==> src/rtl/mem_port_pkg.sv <==
`default_nettype none
// ============================================================================
// Module   : mem_port_pkg
// Brief    : Shared definitions for the memory-port sequencer: state encoding
//            and the opcode field positions decoded from IR.
// Revision : 1.0 - initial release
// ============================================================================
package mem_port_pkg;

   // Sequencer states, 2-bit encoding
   typedef enum logic [1:0] {
      IDLE = 2'd0,
      REQ  = 2'd1,
      DONE = 2'd2
   } state_t;

   // IR field positions; the control FSM decodes the same fields
   localparam int INSTR_LSB = 0;
   localparam int INSTR_W   = 4;
   localparam int REGS_LSB  = 4;
   localparam int REGS_W    = 4;

   // Wait counter width, sized for TIMEOUT values 1..255
   localparam int WAIT_W    = 8;

endpackage
`default_nettype wire

==> src/rtl/mem_port_if.sv <==
`default_nettype none
// ============================================================================
// Module   : mem_port_if
// Brief    : Handshaked memory bus between the sequencer (master) and the
//            external memory (slave).
// Revision : 1.0 - initial release
// ============================================================================
interface mem_port_if #(
   parameter int DATA_W = 8,
   parameter int ADDR_W = 8
);
   logic              mem_req;
   logic              mem_we;
   logic [ADDR_W-1:0] mem_addr;
   logic [DATA_W-1:0] mem_wdata;
   logic [DATA_W-1:0] mem_rdata;
   logic              mem_ack;

   modport master (
      output mem_req, mem_we, mem_addr, mem_wdata,
      input  mem_rdata, mem_ack
   );

   modport slave (
      input  mem_req, mem_we, mem_addr, mem_wdata,
      output mem_rdata, mem_ack
   );
endinterface
`default_nettype wire

==> src/rtl/mem_port.sv <==
`default_nettype none
// ============================================================================
// Module   : mem_port
// Brief    : Turns single-cycle MemRead/MemWrite strobes into a req/ack memory
//            transaction, owns IR and MDR, and stalls the FSM while waiting.
// Revision : 1.0 - initial release
// ============================================================================
module mem_port
   import mem_port_pkg::*;
#(
   parameter int DATA_W  = 8,
   parameter int ADDR_W  = 8,
   parameter int TIMEOUT = 15
) (
   input  logic                clock,
   input  logic                reset_n,
   input  logic                MemRead,
   input  logic                MemWrite,
   input  logic                IRload,
   input  logic                MDRload,
   input  logic [ADDR_W-1:0]   addr_in,
   input  logic [DATA_W-1:0]   wdata_in,
   mem_port_if.master          mem,
   output logic                stall,
   output logic [DATA_W-1:0]   ir,
   output logic [INSTR_W-1:0]  instr,
   output logic [REGS_W-1:0]   instr_regs,
   output logic [DATA_W-1:0]   mdr,
   output logic                err
);

   // Last REQ cycle index before abort (counter holds k-1 in REQ cycle k)
   localparam logic [WAIT_W-1:0] TO_LAST = WAIT_W'(TIMEOUT - 1);

   state_t              state_q, state_d;
   logic [ADDR_W-1:0]   addr_q, addr_d;
   logic [DATA_W-1:0]   wdata_q, wdata_d;
   logic                we_q, we_d;
   logic                req_q, req_d;
   logic                irld_q, irld_d;
   logic                mdrld_q, mdrld_d;
   logic [DATA_W-1:0]   ir_q, ir_d;
   logic [DATA_W-1:0]   mdr_q, mdr_d;
   logic                err_q, err_d;
   logic [WAIT_W-1:0]   cnt_q, cnt_d;
   logic                strobe;

   assign strobe = MemRead | MemWrite;

   // Next-state and datapath update: launch from IDLE, wait/abort in REQ
   always_comb begin
      state_d = state_q;
      addr_d  = addr_q;
      wdata_d = wdata_q;
      we_d    = we_q;
      req_d   = req_q;
      irld_d  = irld_q;
      mdrld_d = mdrld_q;
      ir_d    = ir_q;
      mdr_d   = mdr_q;
      err_d   = err_q;
      cnt_d   = cnt_q;
      case (state_q)
         IDLE: begin
            if (strobe) begin
               addr_d  = addr_in;
               wdata_d = wdata_in;
               we_d    = MemWrite;
               irld_d  = IRload;
               mdrld_d = MDRload;
               req_d   = 1'b1;
               cnt_d   = '0;
               state_d = REQ;
               // Conflicting strobes: the write wins and is flagged
               if (MemRead && MemWrite) err_d = 1'b1;
            end
         end
         REQ: begin
            // An ack in the final wait cycle beats the timeout
            if (mem.mem_ack) begin
               if (!we_q) begin
                  if (irld_q)  ir_d  = mem.mem_rdata;
                  if (mdrld_q) mdr_d = mem.mem_rdata;
               end
               req_d   = 1'b0;
               state_d = DONE;
            end else if (cnt_q == TO_LAST) begin
               req_d   = 1'b0;
               err_d   = 1'b1;
               state_d = DONE;
            end else begin
               cnt_d = cnt_q + 1'b1;
            end
         end
         // Strobes here are leftovers of the completed access; ignore them
         DONE:    state_d = IDLE;
         default: state_d = IDLE;
      endcase
   end

   // State register
   always_ff @(posedge clock or negedge reset_n) begin
      if (!reset_n) state_q <= IDLE;
      else          state_q <= state_d;
   end

   // Transaction, IR/MDR and error registers
   always_ff @(posedge clock or negedge reset_n) begin
      if (!reset_n) begin
         addr_q  <= '0;
         wdata_q <= '0;
         we_q    <= 1'b0;
         req_q   <= 1'b0;
         irld_q  <= 1'b0;
         mdrld_q <= 1'b0;
         ir_q    <= '0;
         mdr_q   <= '0;
         err_q   <= 1'b0;
         cnt_q   <= '0;
      end else begin
         addr_q  <= addr_d;
         wdata_q <= wdata_d;
         we_q    <= we_d;
         req_q   <= req_d;
         irld_q  <= irld_d;
         mdrld_q <= mdrld_d;
         ir_q    <= ir_d;
         mdr_q   <= mdr_d;
         err_q   <= err_d;
         cnt_q   <= cnt_d;
      end
   end

   // Stall asserts combinationally in the same cycle the strobe appears
   assign stall = ((state_q == IDLE) && strobe) || (state_q == REQ);

   assign mem.mem_req   = req_q;
   assign mem.mem_we    = we_q;
   assign mem.mem_addr  = addr_q;
   assign mem.mem_wdata = wdata_q;

   assign ir         = ir_q;
   assign mdr        = mdr_q;
   assign err        = err_q;
   assign instr      = ir_q[INSTR_LSB +: INSTR_W];
   assign instr_regs = ir_q[REGS_LSB +: REGS_W];

endmodule
`default_nettype wire

==> src/flat_wrapper.sv <==
// flat-port wrapper written by rule: the top's interface ports become plain ports
module mem_port_flat import mem_port_pkg::*;
#(
   parameter int DATA_W  = 8,
   parameter int ADDR_W  = 8,
   parameter int TIMEOUT = 15
)
  (clock, reset_n, MemRead, MemWrite, IRload, MDRload, addr_in, wdata_in, stall, ir, instr, instr_regs, mdr, err, mem_mem_req, mem_mem_we, mem_mem_addr, mem_mem_wdata, mem_mem_rdata, mem_mem_ack);
  mem_port_if #(.DATA_W(DATA_W), .ADDR_W(ADDR_W)) mem_i ();
  input  logic clock;
  input  logic reset_n;
  input  logic MemRead;
  input  logic MemWrite;
  input  logic IRload;
  input  logic MDRload;
  input  logic [ADDR_W-1:0] addr_in;
  input  logic [DATA_W-1:0] wdata_in;
  output logic stall;
  output logic [DATA_W-1:0] ir;
  output logic [INSTR_W-1:0] instr;
  output logic [REGS_W-1:0] instr_regs;
  output logic [DATA_W-1:0] mdr;
  output logic err;
  output wire logic [$bits(mem_i.mem_req)-1:0] mem_mem_req;
  output wire logic [$bits(mem_i.mem_we)-1:0] mem_mem_we;
  output wire logic [$bits(mem_i.mem_addr)-1:0] mem_mem_addr;
  output wire logic [$bits(mem_i.mem_wdata)-1:0] mem_mem_wdata;
  input wire logic [$bits(mem_i.mem_rdata)-1:0] mem_mem_rdata;
  input wire logic [$bits(mem_i.mem_ack)-1:0] mem_mem_ack;
  assign mem_mem_req = mem_i.mem_req;
  assign mem_mem_we = mem_i.mem_we;
  assign mem_mem_addr = mem_i.mem_addr;
  assign mem_mem_wdata = mem_i.mem_wdata;
  assign mem_i.mem_rdata = mem_mem_rdata;
  assign mem_i.mem_ack = mem_mem_ack;
  mem_port #(.DATA_W(DATA_W), .ADDR_W(ADDR_W), .TIMEOUT(TIMEOUT)) u_core (.clock(clock), .reset_n(reset_n), .MemRead(MemRead), .MemWrite(MemWrite), .IRload(IRload), .MDRload(MDRload), .addr_in(addr_in), .wdata_in(wdata_in), .mem(mem_i), .stall(stall), .ir(ir), .instr(instr), .instr_regs(instr_regs), .mdr(mdr), .err(err));
endmodule
==> config.mk <==
export PLATFORM = asap7
export DESIGN_NAME = mem_port_flat
export DESIGN_NICKNAME = d
export VERILOG_FILES = /design/src/rtl/mem_port_pkg.sv /design/src/rtl/mem_port_if.sv /design/src/rtl/mem_port.sv /design/src/flat_wrapper.sv
export SDC_FILE = /design/constraint.sdc
export NUM_CORES = 1
export LEC_CHECK = 0
export BUFFER_PORTS_ARGS = -buffer_cell BUFx4_ASAP7_75t_R
export CAP_MARGIN = 25
export CORE_ASPECT_RATIO = 2
export CORE_UTILIZATION = 30
export CORNER = TC
export CTS_CLUSTER_SIZE = 28
export DETAILED_ROUTE_END_ITERATION = 7
export HOLD_SLACK_MARGIN = 15.0
export PLACE_DENSITY = 0.61
export SYNTH_ARGS = -nofsm -noshare
export SYNTH_HDL_FRONTEND = slang
export SYNTH_SLANG_ARGS = --single-unit
==> constraint.sdc <==
# times in ps, capacitances in fF
create_clock -name clock -period 460 [get_ports clock]
set_input_delay 69 -clock clock [delete_from_list [all_inputs] [get_ports clock]]
set_output_delay 69 -clock clock [all_outputs]
set_load 1 [all_outputs]
Yosys cells after proc, flatten, opt, wreduce, memory -nomap -nowiden --
Cells that the tools add are included. W data, S select, Z words.
Operators by class: reduce and logical (&&, ||, !) cells 12, bitwise gates (word level) 2, eq/ne operators 8, $add $sub $neg 1, mux-type cells 17
Operator list (count):
- $mux W8 | 3
- $pmux W8 S2 | 1
- $reduce_and A4 Y1 | 3
- $add A8 B1 Y8 const B | 1
- $eq A8 B4 Y1 const B | 1
- $mux W1 | 7
- $mux W2 | 3
- $ne A2 B1 Y1 const B | 3
- $reduce_and A5 Y1 | 1
- $ne A2 B2 Y1 const B | 2
- $pmux W1 S2 | 2
- $pmux W2 S2 | 1
- $reduce_and A2 Y1 | 2
- $ne A3 B2 Y1 const B | 1
- $reduce_and A3 Y1 | 1
- $eq A2 B1 Y1 const B | 1
- $logic_and A1 B1 Y1 | 2
- $logic_not A2 Y1 | 1
- $reduce_bool A2 Y1 | 1
- $logic_or A1 B1 Y1 | 1
- $not A1 Y1 | 1
- $or A1 B1 Y1 | 1
Word-level totals: bits of input ports 31, word-level logic and storage cells 51, output and inout bits 44, register bits 47

Logic depth before layout (Yosys ltp) --
Gate-level depths: netlist of the first run.
word-level depth 4, gate-level depth with buffers 7, gate-level depth less buffers 5

Worst setup path after synthesis of the first run --
No wires, ideal clock.
path kind register -> register, start register u_core.cnt_q[3], end register u_core.cnt_q[1], period minus slack after synthesis 239.4 ps, path slack 220.6 ps, buffers on the path 1, arrival time 218.0 ps, cell stages (with the launch flop) 6, data required time 438.6 ps, setup time 21.4 ps, cells stage by stage DFFASRHQNx1 OR2x2 OR5x1 BUFx3 NAND2x1 AO33x2
On the way: cells in the longest elaborated chain, start to end 3
Ends and longest elaborated chain:
- start: declaration | line mem_port.sv:45 | logic [WAIT_W-1:0] cnt_q, cnt_d;
- start signal: assignment | line mem_port.sv:130 | cnt_q <= cnt_d;
- $eq A8 B4 Y1 | line mem_port.sv:87 | end else if (cnt_q == TO_LAST) begin
- $ne A2 B2 Y1 (no line)
- $reduce_and A4 Y1 (no line)
Every way passes these cells. A chain may end at the register's enable or synchronous reset.

Worst setup path in the final report of the first run --
start register u_core.state_q[1], end output stall
On the way: cells in the longest elaborated chain, start to end 3, elaborated cells between the ends (all ways) 4, those cells by class eq/ne (1); reduce/logical (3)
Ends and longest elaborated chain:
- start: declaration | line mem_port.sv:35 | state_t state_q, state_d;
- start signal: assignment | line mem_port.sv:104 | else state_q <= state_d;
- $logic_not A2 Y1 | line mem_port.sv:135 | assign stall = ((state_q == IDLE) && strobe) || (state_q == REQ);
- $logic_and A1 B1 Y1 | line mem_port.sv:135
- $logic_or A1 B1 Y1 (*) | line mem_port.sv:135
- end: declaration | line flat_wrapper.sv:18 | output logic stall;
Every way passes the cells marked *; elsewhere a longest branch is shown, timed or not.

==> summary.md, run 1 <==
| Metric | Value |
|---|---|
| Run status | `finished clean` |
| First-pass GRT wire length | `1.049 mm` |
| Seq/Total Area, Yosys | `about 54%` |
| Setup TNS | `0 ps` |
| Final setup vio count | `0` |
| Total track usage | `5.329%` |
| CTS Hold Bufs | `0` |
| Placed cell count | `440` |
| Clock Tree Buf Depth | `2` |
| Net Sw Power | `191.0 µW` |
| Gate power share | `about half` |
| R2r setup slk | `179 ps` |
| Synth warnings | `1` |
| Critical path type | `reg2out` |
| Leak | `31.21 nW` |
| Worst flop-to-flop path endpoint | `u_core.mdr[4]$_DFFE_PN0P_` |
| H-Tree Depth | `2` |
| Crit. End Element | `primary output` |
| Top FF cell, synth | `DFFASRHQNx1` |
| Fillers | `between 500 and 600` |
| Top cell type by total area after synthesis | `DFFASRHQNx1` |
| Power per cell area | `12750 mW/mm²` |
| Core ar. | `107.9 µm²` |
| Cell Area, Synth | `33.23 µm²` |
| Peak supply drop | `~2.6 mV` |
| Worst r2r src | `u_core.state_q[1]$_DFFE_PN0P_` |
| CTS tree | `built` |
| Final net count | `370` |
| CTS resizes | `0` |
| Synth top area share | `53.62%` |
| DR WL/cell | `1.529 µm` |
| Async SR Flop Fraction | `100.0%` |
| Syn Inst Count | `230` |
| Worst skew pair latency | `around 58 ps` |
| Final hold violations | `0` |
| RSZ-0062 raised after global routing | `no` |
| Clock sinks | `47` |
| Max-slew violations | `0` |
| Via count | `about 2300` |
| Pre-CTS setup slack | `167.2 ps` |
| Switching power share of the total | `33.18%` |
| First drt pass iteration count | `3` |
| Detailed Route Iter0 Violations | `22` |
| Final Cycle Share | `approximately 78%` |
| Residual DRC | `0` |
| Root Driver | `BUFx4` |
| Final instance area | `45.17 µm²` |
| Die height | `around 17 µm` |
| Sequential cell area | `17.82 µm²` |
| Die footprint | `159.4 µm²` |
| Min setup slack post-route | `99.62 ps` |
| Initial Util | `30.81%` |
| Clk pwr share | `12.2%` |
| Skew final | `around 3.8 ps` |
| Seq cells post-synth | `47` |
| Gpl congestion | `0.5087` |
| Num CTS Buffers | `5` |
| Max-cap viol count | `0` |
| Fmax | `2775 MHz` |
| FP Rows | `54` |
| Synth area leaders | `DFFASRHQNx1 (54%), NAND2x1 (6.1%), AO21x1 (5.8%)` |
| Area growth, synth to finish | `35.94%` |
| DIE WIDTH | `roughly 9.4 µm` |
| Largest net degree at the start of global routing | `48` |
| Overflow after GRT | `0` |
| DRT Wirelength | `685 µm` |
| Worst Hold Class | `in2async` |
| Internal | `384.7 µW` |
| Vias in the first global route | `between 2000 and 2500` |
| Unique cell type count in the Yosys netlist | `27` |
| Antenna-violating nets left | `0` |
| Crit path launch type | `flop` |
| Buffers on Ports | `74` |
| Post-route insts no fill | `448` |
| FF-to-FF path depth | `4` |
| Multi-input gate area | `11.77 µm²` |
| Postcts setup bufs | `0` |
| Sequential share of power | `38.2%` |
| Measured slew at the worst slew-check pin | `158.0 ps` |
| Share of layout cells above drive strength 1 | `37.94%` |
| Placed inst area | `44.29 µm²` |
| CP required | `391 ps` |
| Detailed placer's ending HPWL | `approximately 540 µm` |
| Ports | `75` |
| Slew headroom | `50.61%` |
| ANT cells | `0` |
| Post-Syn Area per Cell | `0.1445 µm²` |
| WP data arrival | `291 ps` |
| Worst-path clk slew | `27 ps` |
| Via-to-Cell Ratio | `between 5 and 6` |
| Period minus WS final | `360.4 ps` |
| Worst-path maximum fanout | `21` |
| Post-route core utilization | `a little over two fifths` |
## per-stage QoR
step | power [mW] | hold slack [ps]
global route | 0.5987 | 23.48
CTS | 0.5815 | 26.73
finish | 0.5757 | 20.69
floorplan | 0.4070 | 47.84
detailed placement | 0.5116 | 57.53
global placement | 0.5100 | 57.22
## synth_stat cells, types with 2 or more instances
cell and instances:
OR5x1 4, AO21x1 22, BUFx6f 4, AND3x1 4, OR4x1 2, NOR2x1 2, INVx1 43, DFFASRHQNx1 47
BUFx2 11, AND2x2 20, OAI21x1 4, NAND2x1 23, BUFx3 3, XNOR2x2 4, OA21x2 18, AO32x1 3
OR3x1 6
## layer usage
layer	part of all wire, %	wire length (µm)	global-route usage (%)
M3	55	376	12.00
M5	7.3	50	2.958
M7	0	0	0
M2	30	207	9.113
M4	7.6	52	1.788
M6	0	0	0
## flip-flops by register name, indices dropped and copies added (netlist names), 2 cells and up
name                  cells
u_core.cnt_q              8
u_core.mdr                8
u_core.mem.mem_addr       8
u_core.state_q            2
u_core.ir                 8
u_core.mem.mem_wdata      8
## logic make-up after synthesis
group	Yosys count	share of synthesized area (%)
other cells	1	0.1316
compound gates	52	15.84
buf+inv	62	10.84
simple gates	63	17.11
flops	47	53.62
xor+xnor	5	2.457
## worst max-delay path by stage
| stage | start | endpoint | slack [ps] |
|---|---|---|---|
| 2_1_floorplan | u_core.cnt_q[3]$_DFFE_PN0P_ | u_core.cnt_q[1]$_DFFE_PN0P_ | 221 |
| 3_3_place_gp | mem_mem_ack | u_core.mdr[0]$_DFFE_PN0P_ | 168 |
| 3_5_place_dp | u_core.state_q[1]$_DFFE_PN0P_ | stall | 167 |
| 4_1_cts | u_core.state_q[1]$_DFFE_PN0P_ | stall | 99 |
| 5_1_grt | u_core.state_q[1]$_DFFE_PN0P_ | stall | 87 |
| 6_report | u_core.state_q[1]$_DFFE_PN0P_ | stall | 100 |
## placed cells by master, fill, tap and decap left out
cell type     n
AND2x2       20
AND3x1        4
AO21x1       22
AO21x2        1
AO32x1        3
AO33x2        1
AOI211x1      1
AOI21x1       1
AOI22x1       1
BUFx10        1
BUFx2         1
BUFx4        79
DFFASRHQNx1  47
INVx1        43
INVx3         1
INVx4         1
NAND2x1      23
NOR2x1        2
OA21x2       18
OAI21x1       4
OR2x2         1
OR2x4         1
OR3x1         6
OR4x1         2
OR5x1         4
TIEHIx1      47
XNOR2x1       1
XNOR2x2       4
## critical path, stage by stage, from the launching register on
cell and delay, ps:
DFFASRHQNx1 85, AND2x2 32, OAI21x1 55, NAND2x1 27, BUFx4 30
## area by class of cell
type | count | area share (%)
flip-flops and latches | 47 | 39.44
multi-input cells | 120 | 26.05
repair buffers | 74 | 16.72
well taps | 108 | 6.972
tie cells | 47 | 4.551
inverters | 44 | 4.325
clock buffers | 7 | 1.743
clock inverters | 1 | 0.1937
## power groups by stage
stage | registers (mW) | clock network, mW | logic [mW]
final | 0.220 | 0.0705 | 0.285
after global routing | 0.223 | 0.0761 | 0.300
after CTS | 0.220 | 0.0725 | 0.289
after detailed placement | 0.224 | 0 | 0.288
after global placement | 0.223 | 0 | 0.287
after floorplan | 0.217 | 0 | 0.190
Note: power is estimated with default switching activity, not from simulation.
==> run 2: changes to the inputs <==
--- a/config.mk
+++ b/config.mk
@@ -13,7 +13,7 @@
 export CTS_CLUSTER_SIZE = 28
 export DETAILED_ROUTE_END_ITERATION = 7
 export HOLD_SLACK_MARGIN = 15.0
-export PLACE_DENSITY = 0.61
+export PLACE_DENSITY = 0.63
 export SYNTH_ARGS = -nofsm -noshare
 export SYNTH_HDL_FRONTEND = slang
 export SYNTH_SLANG_ARGS = --single-unit
==> constraint.sdc (replaced) <==
# times in ps, capacitances in fF
create_clock -name clock -period 320 [get_ports clock]
set_input_delay 48 -clock clock [delete_from_list [all_inputs] [get_ports clock]]
set_output_delay 48 -clock clock [all_outputs]
set_load 1 [all_outputs]
==> run 2 against run 1 <==
  * Utilization up 0.73 points
  * Clock skew shrank 0.66 ps
  * Worst hold slack got worse by 1.7 ps
  * Die area stayed put
  * Critical endpoint unchanged
==> summary.md, run 2 (synthesized netlist as in run 1, its figures left out) <==
| Metric | Value |
|---|---|
| Die footprint | `159.4 µm²` |
| Via-to-Cell Ratio | `5.153` |
| CTS Hold Bufs | `3` |
| Detailed Route Iter0 Violations | `52` |
| Root Driver | `BUFx4` |
| DIE WIDTH | `roughly 9.4 µm` |
| Detailed placer's ending HPWL | `535.7 µm` |
| Switching power share of the total | `between 30% and 40%` |
| Worst skew pair latency | `57 ps` |
| Final hold violations | `0` |
| Worst Hold Margin | `19.01 ps` |
| Worst-path maximum fanout | `7` |
| CP required | `between 200 and 300 ps` |
| Vias in the first global route | `2327` |
| Most frequent cells in the layout | `BUFx4 (79), DFFASRHQNx1 (47), TIEHIx1 (47), INVx1 (43), NAND2x1 (23)` |
| Antenna-violating nets left | `0` |
| Ports | `75` |
| First drt pass iteration count | `3` |
| Final net count | `380` |
| Cell mode on critical path | `NAND2x1` |
| Crit. End Element | `primary output` |
| Critical path type | `reg2out` |
| CTS tree | `built` |
| Core ar. | `107.9 µm²` |
| Net Sw Power | `272.5 µW` |
| Setup TNS | `0 ps` |
| Max stage delay on crit path | `79 ps` |
| Share of layout cells above drive strength 1 | `39.54%` |
| DR WL/cell | `1.525 µm` |
| Min setup slack post-route | `24.27 ps` |
| Peak supply drop | `3.725 mV` |
| Power per cell area | `18170 mW/mm²` |
| Clock sinks | `47` |
| Buffers on Ports | `74` |
| Final setup vio count | `0` |
| Fmax | `3381 MHz` |
| Run status | `finished clean` |
| Max-cap viol count | `0` |
| Delay-heaviest family, CP | `flip-flops` |
| Worst-path clk slew | `approximately 25 ps` |
| Total track usage | `5.594%` |
| Clk pwr share | `around an eighth` |
| Worst Hold Class | `in2reg` |
| Crit-path slowest cell | `DFFASRHQNx1` |
| FP Rows | `54` |
| Measured slew at the worst slew-check pin | `121.3 ps` |
| Pre-CTS setup slack | `61.57 ps` |
| Worst path bufs/invs | `2` |
| First-pass GRT wire length | `1.112 mm` |
| Slew headroom | `~62%` |
| Skew final | `slightly above 3 ps` |
| Period minus WS final | `roughly 300 ps` |
| Postcts setup bufs | `0` |
| Residual DRC | `0` |
| Initial Util | `30.81%` |
| H-Tree Depth | `2` |
| RSZ-0062 raised after global routing | `no` |
| Clock Tree Buf Depth | `2` |
| WP data arrival | `248 ps` |
| Overflow after GRT | `0` |
| Commonest non-fill, non-tap cell in the layout | `BUFx4` |
| Sequential share of power | `37.8%` |
| CTS resizes | `0` |
| Final Cycle Share | `92.42%` |
| Internal | `~560 µW` |
| DRT Wirelength | `697 µm` |
| Placed cell count | `about 440` |
| Num CTS Buffers | `5` |
| Leak | `32.27 nW` |
| Gpl congestion | `0.5315` |
| Gate power share | `49.7%` |
| Via count | `2355` |
| Crit path launch type | `flop` |
| Post-route insts no fill | `around 460` |
| Die height | `16.88 µm` |
| Largest net degree at the start of global routing | `48` |
| Max-slew violations | `0` |
| ANT cells | `0` |
| Area growth, synth to finish | `38.31%` |
| Critical path, cell by cell | `INVx1 > NAND2x1 > NAND2x1 > BUFx4` |
[run 2: cell types whose count changed in the layout (fill, tap and decap cells not counted), sizes merged]
cell,previous run,this run
INV,45,44
BUF,81,91
[run 2: area by class of cell]
class / instances / area [µm²]
Multi-Input combinational cell: 120 / 11.77
Sequential cell: 47 / 17.82
Clock buffer: 7 / 0.8894
Timing Repair Buffer: 84 / 8.325
Fill cell: 557 / 61.91
Tie cell: 47 / 2.056
Inverter: 44 / 1.954
Tap cell: 108 / 3.149
[run 2: power by group through the flow]
stage	logic (mW)	clock network, mW	registers [mW]
final	0.415	0.105	0.315
after global routing	0.438	0.113	0.320
after CTS	0.420	0.108	0.316
after detailed placement	0.417	0	0.322
after global placement	0.414	0	0.321
after floorplan	0.272	0	0.313
[run 2: final timing paths]
path                                                            end  slack (ps)                      startpoint  cells after the start
worst max-delay path                                          stall          24   u_core.state_q[0]$_DFFE_PN0P_                      4
worst min-delay path                       u_core.ir[6]$_DFFE_PN0P_          19                mem_mem_rdata[6]                      2
worst max register to register          u_core.cnt_q[1]$_DFFE_PN0P_          63     u_core.cnt_q[3]$_DFFE_PN0P_                      4
worst min register to register       u_core.mem.mem_req$_DFFE_PN0P_          68  u_core.mem.mem_req$_DFFE_PN0P_                      1
max in group asynchronous       u_core.mem.mem_wdata[4]$_DFFE_PN0P_         265                         reset_n                      2
min in group asynchronous        u_core.mem.mem_addr[5]$_DFFE_PN0P_          21                         reset_n                      2
[run 2: layer usage]
metal  wire, µm  global-route usage [%]
M6            0                       0
M3          385                   12.55
M5           39                   2.595
M2          215                   9.840
M7            0                       0
M4           57                   2.150
[run 2: per-stage QoR]
stage / utilization [%] / total power, mW / area, µm²
after detailed placement: 41.31 / 0.7386 / 44.56
after floorplan: - / 0.5850 / 35.24
after global routing: 42.61 / 0.8710 / 45.96
after global placement: 41.31 / 0.7348 / 44.56
after CTS: 42.34 / 0.8446 / 45.66
final: 42.61 / 0.8351 / 45.96
==> run 3: changes to the inputs <==
--- a/config.mk
+++ b/config.mk
@@ -13,7 +13,9 @@
 export CTS_CLUSTER_SIZE = 28
 export DETAILED_ROUTE_END_ITERATION = 7
 export HOLD_SLACK_MARGIN = 15.0
+export MAX_ROUTING_LAYER = M5
 export PLACE_DENSITY = 0.63
+export RECOVER_POWER = 25
 export SYNTH_ARGS = -nofsm -noshare
 export SYNTH_HDL_FRONTEND = slang
 export SYNTH_SLANG_ARGS = --single-unit
==> run 3 against run 2 <==
  * Setup slack lost 3.8 ps
  * Critical path depth is the same
  * Routed wire length shrank 2.0%
  * Sequential share of layout area grew 0.21 points
  * Utilization shrank 0.23 points
  * Fmax shrank 1.3%
  * Sequential power is essentially flat
  * Non-clock buffer count shrank 3
  * Via count shrank 0.81%
  * Critical path type unchanged
  * Critical endpoint unchanged
  * Largest power group unchanged
  * Highest routed layer unchanged
==> summary.md, run 3 (synthesized netlist as in run 1, its figures left out) <==
| Metric | Value |
|---|---|
| Final net count | `377` |
| Peak supply drop | `3.108 mV` |
| Vias in the first global route | `approximately 2300` |
| DRT M2 WL | `215 µm` |
| Share of layout cells above drive strength 1 | `39.02%` |
| M4 WL | `55 µm` |
| Switching power share of the total | `32.66%` |
| Worst-path clk slew | `25 ps` |
| Total power | `approximately 830 µW` |
| Period minus WS final | `299.6 ps` |
| Clock sinks | `47` |
| DR WL/cell | `1.504 µm` |
| Worst-path maximum fanout | `7` |
| Via count | `2336` |
| CP required | `272 ps` |
| Die height | `approximately 17 µm` |
| Area growth, synth to finish | `37.56%` |
| Gate power share | `49.6%` |
| Clk pwr share | `between 10% and 20%` |
| Total track usage | `7.093%` |
| Buffers on Ports | `74` |
| Core ar. | `107.9 µm²` |
| ANT cells | `0` |
| Residual DRC | `0` |
| Detailed Route Iter0 Violations | `43` |
| Leak | `between 30 and 40 nW` |
| Root Driver | `BUFx4` |
| Worst Hold Class | `in2reg` |
| Cell mode on critical path | `NAND2x1` |
| DRT Wirelength | `683 µm` |
| Setup TNS | `0 ps` |
| Run status | `finished clean` |
| DIE WIDTH | `9.441 µm` |
| Final setup vio count | `0` |
| Antenna-violating nets left | `0` |
| RSZ-0062 raised after global routing | `no` |
| Ports | `75` |
| Worst skew pair latency | `57 ps` |
| Power per cell area | `approximately 18000 mW/mm²` |
| Max-slew violations | `0` |
| Gpl congestion | `0.5547` |
| Detailed placer's ending HPWL | `525.8 µm` |
| Max-cap viol count | `0` |
| CTS resizes | `0` |
| Final hold violations | `0` |
| Die footprint | `roughly 160 µm²` |
| WP data arrival | `252 ps` |
| Net Sw Power | `272.7 µW` |
| Crit. End Element | `primary output` |
| R2r setup slk | `63 ps` |
| CTS tree | `built` |
| Critical path type | `reg2out` |
| Crit-path slowest cell | `DFFASRHQNx1` |
| Routed wl M3 | `365 µm` |
| Skew final | `2.973 ps` |
| Sequential share of power | `37.8%` |
| First drt pass iteration count | `3` |
| Fmax | `about 3300 MHz` |
| Measured slew at the worst slew-check pin | `212.6 ps` |
| Commonest non-fill, non-tap cell in the layout | `BUFx4` |
| Via-to-Cell Ratio | `5.145` |
| Final Cycle Share | `93.61%` |
| Fillers | `576` |
| Critical path, cell by cell | `INVx1 > NAND2x1 > NAND2x1 > BUFx4` |
| Max stage delay on crit path | `80 ps` |
| H-Tree Depth | `2` |
| Crit path launch type | `flop` |
| Largest net degree at the start of global routing | `48` |
| Most frequent cells in the layout | `BUFx4 (78), DFFASRHQNx1 (47), TIEHIx1 (47), INVx1 (43), NAND2x1 (23)` |
| Slew headroom | `33.57%` |
| Overflow after GRT | `0` |
| Clock Tree Buf Depth | `2` |
| FP Rows | `54` |
| Internal | `~560 µW` |
| First-pass GRT wire length | `1.095 mm` |
| Initial Util | `30.81%` |
| Num CTS Buffers | `5` |
[run 3: final cells by class]
| class | count | area, µm² | share of cell area [%] |
|---|---|---|---|
| tap | 108 | 3.149 | 6.890 |
| multi-input combinational | 120 | 11.77 | 25.74 |
| inverter | 44 | 1.954 | 4.274 |
| sequential | 47 | 17.82 | 38.98 |
| clock buffer | 7 | 0.8894 | 1.946 |
| tie | 47 | 2.056 | 4.498 |
| timing repair buffer | 81 | 8.077 | 17.67 |
[run 3: power by group through the flow]
stage / logic, mW / registers, mW / clock network (mW)
global route: 0.436 / 0.320 / 0.112
detailed placement: 0.416 / 0.321 / 0
CTS: 0.419 / 0.316 / 0.109
finish: 0.414 / 0.316 / 0.105
global placement: 0.414 / 0.321 / 0
floorplan: 0.272 / 0.313 / 0
[run 3: critical path, delay by kind of cell (launching register included)]
family / cells / cell delay, ps
flip-flops: 1 / 80
buffers and inverters: 2 / 59
AND/OR/NAND/NOR: 2 / 53
[run 3: path summary, 6_finish.rpt]
path,startpoint,to,depth (start not counted)
hold reg to reg,u_core.mem.mem_req$_DFFE_PN0P_,u_core.mem.mem_req$_DFFE_PN0P_,1
hold / removal,mem_mem_rdata[5],u_core.mdr[5]$_DFFE_PN0P_,2
max in group asynchronous,reset_n,u_core.mem.mem_wdata[2]$_DFFE_PN0P_,2
setup / recovery,u_core.state_q[0]$_DFFE_PN0P_,stall,4
min in group asynchronous,reset_n,u_core.mem.mem_addr[5]$_DFFE_PN0P_,2
setup reg to reg,u_core.cnt_q[3]$_DFFE_PN0P_,u_core.cnt_q[1]$_DFFE_PN0P_,4
[run 3: through the flow]
stage          hold WS (ps)  instances  util (%)  cell area, µm²  worst slack (ps)
3_3_place_gp          68.14        443     41.31           44.56             66.83
5_1_grt               15.25        454     42.38           45.71             10.26
3_5_place_dp          69.16        443     41.31           44.56             63.43
6_report              19.11        454     42.38           45.71             20.44
2_1_floorplan         26.84        276         -           35.24             80.59
4_1_cts               16.51        453     42.34           45.66             20.46
[run 3: layer usage]
layer	vias up	track usage [%]	part of all wire [%]
M7	-	-	0
M6	0	-	0
M5	0	2.854	6.9
M4	47	1.917	8.1
M3	142	12.02	53
M2	1250	9.618	31
M1	897	-	-
[run 3: repair_timing]
item,CTS,global route
endpoints found under the hold margin,43,2
setup buffers,0,0
hold buffers,3,1
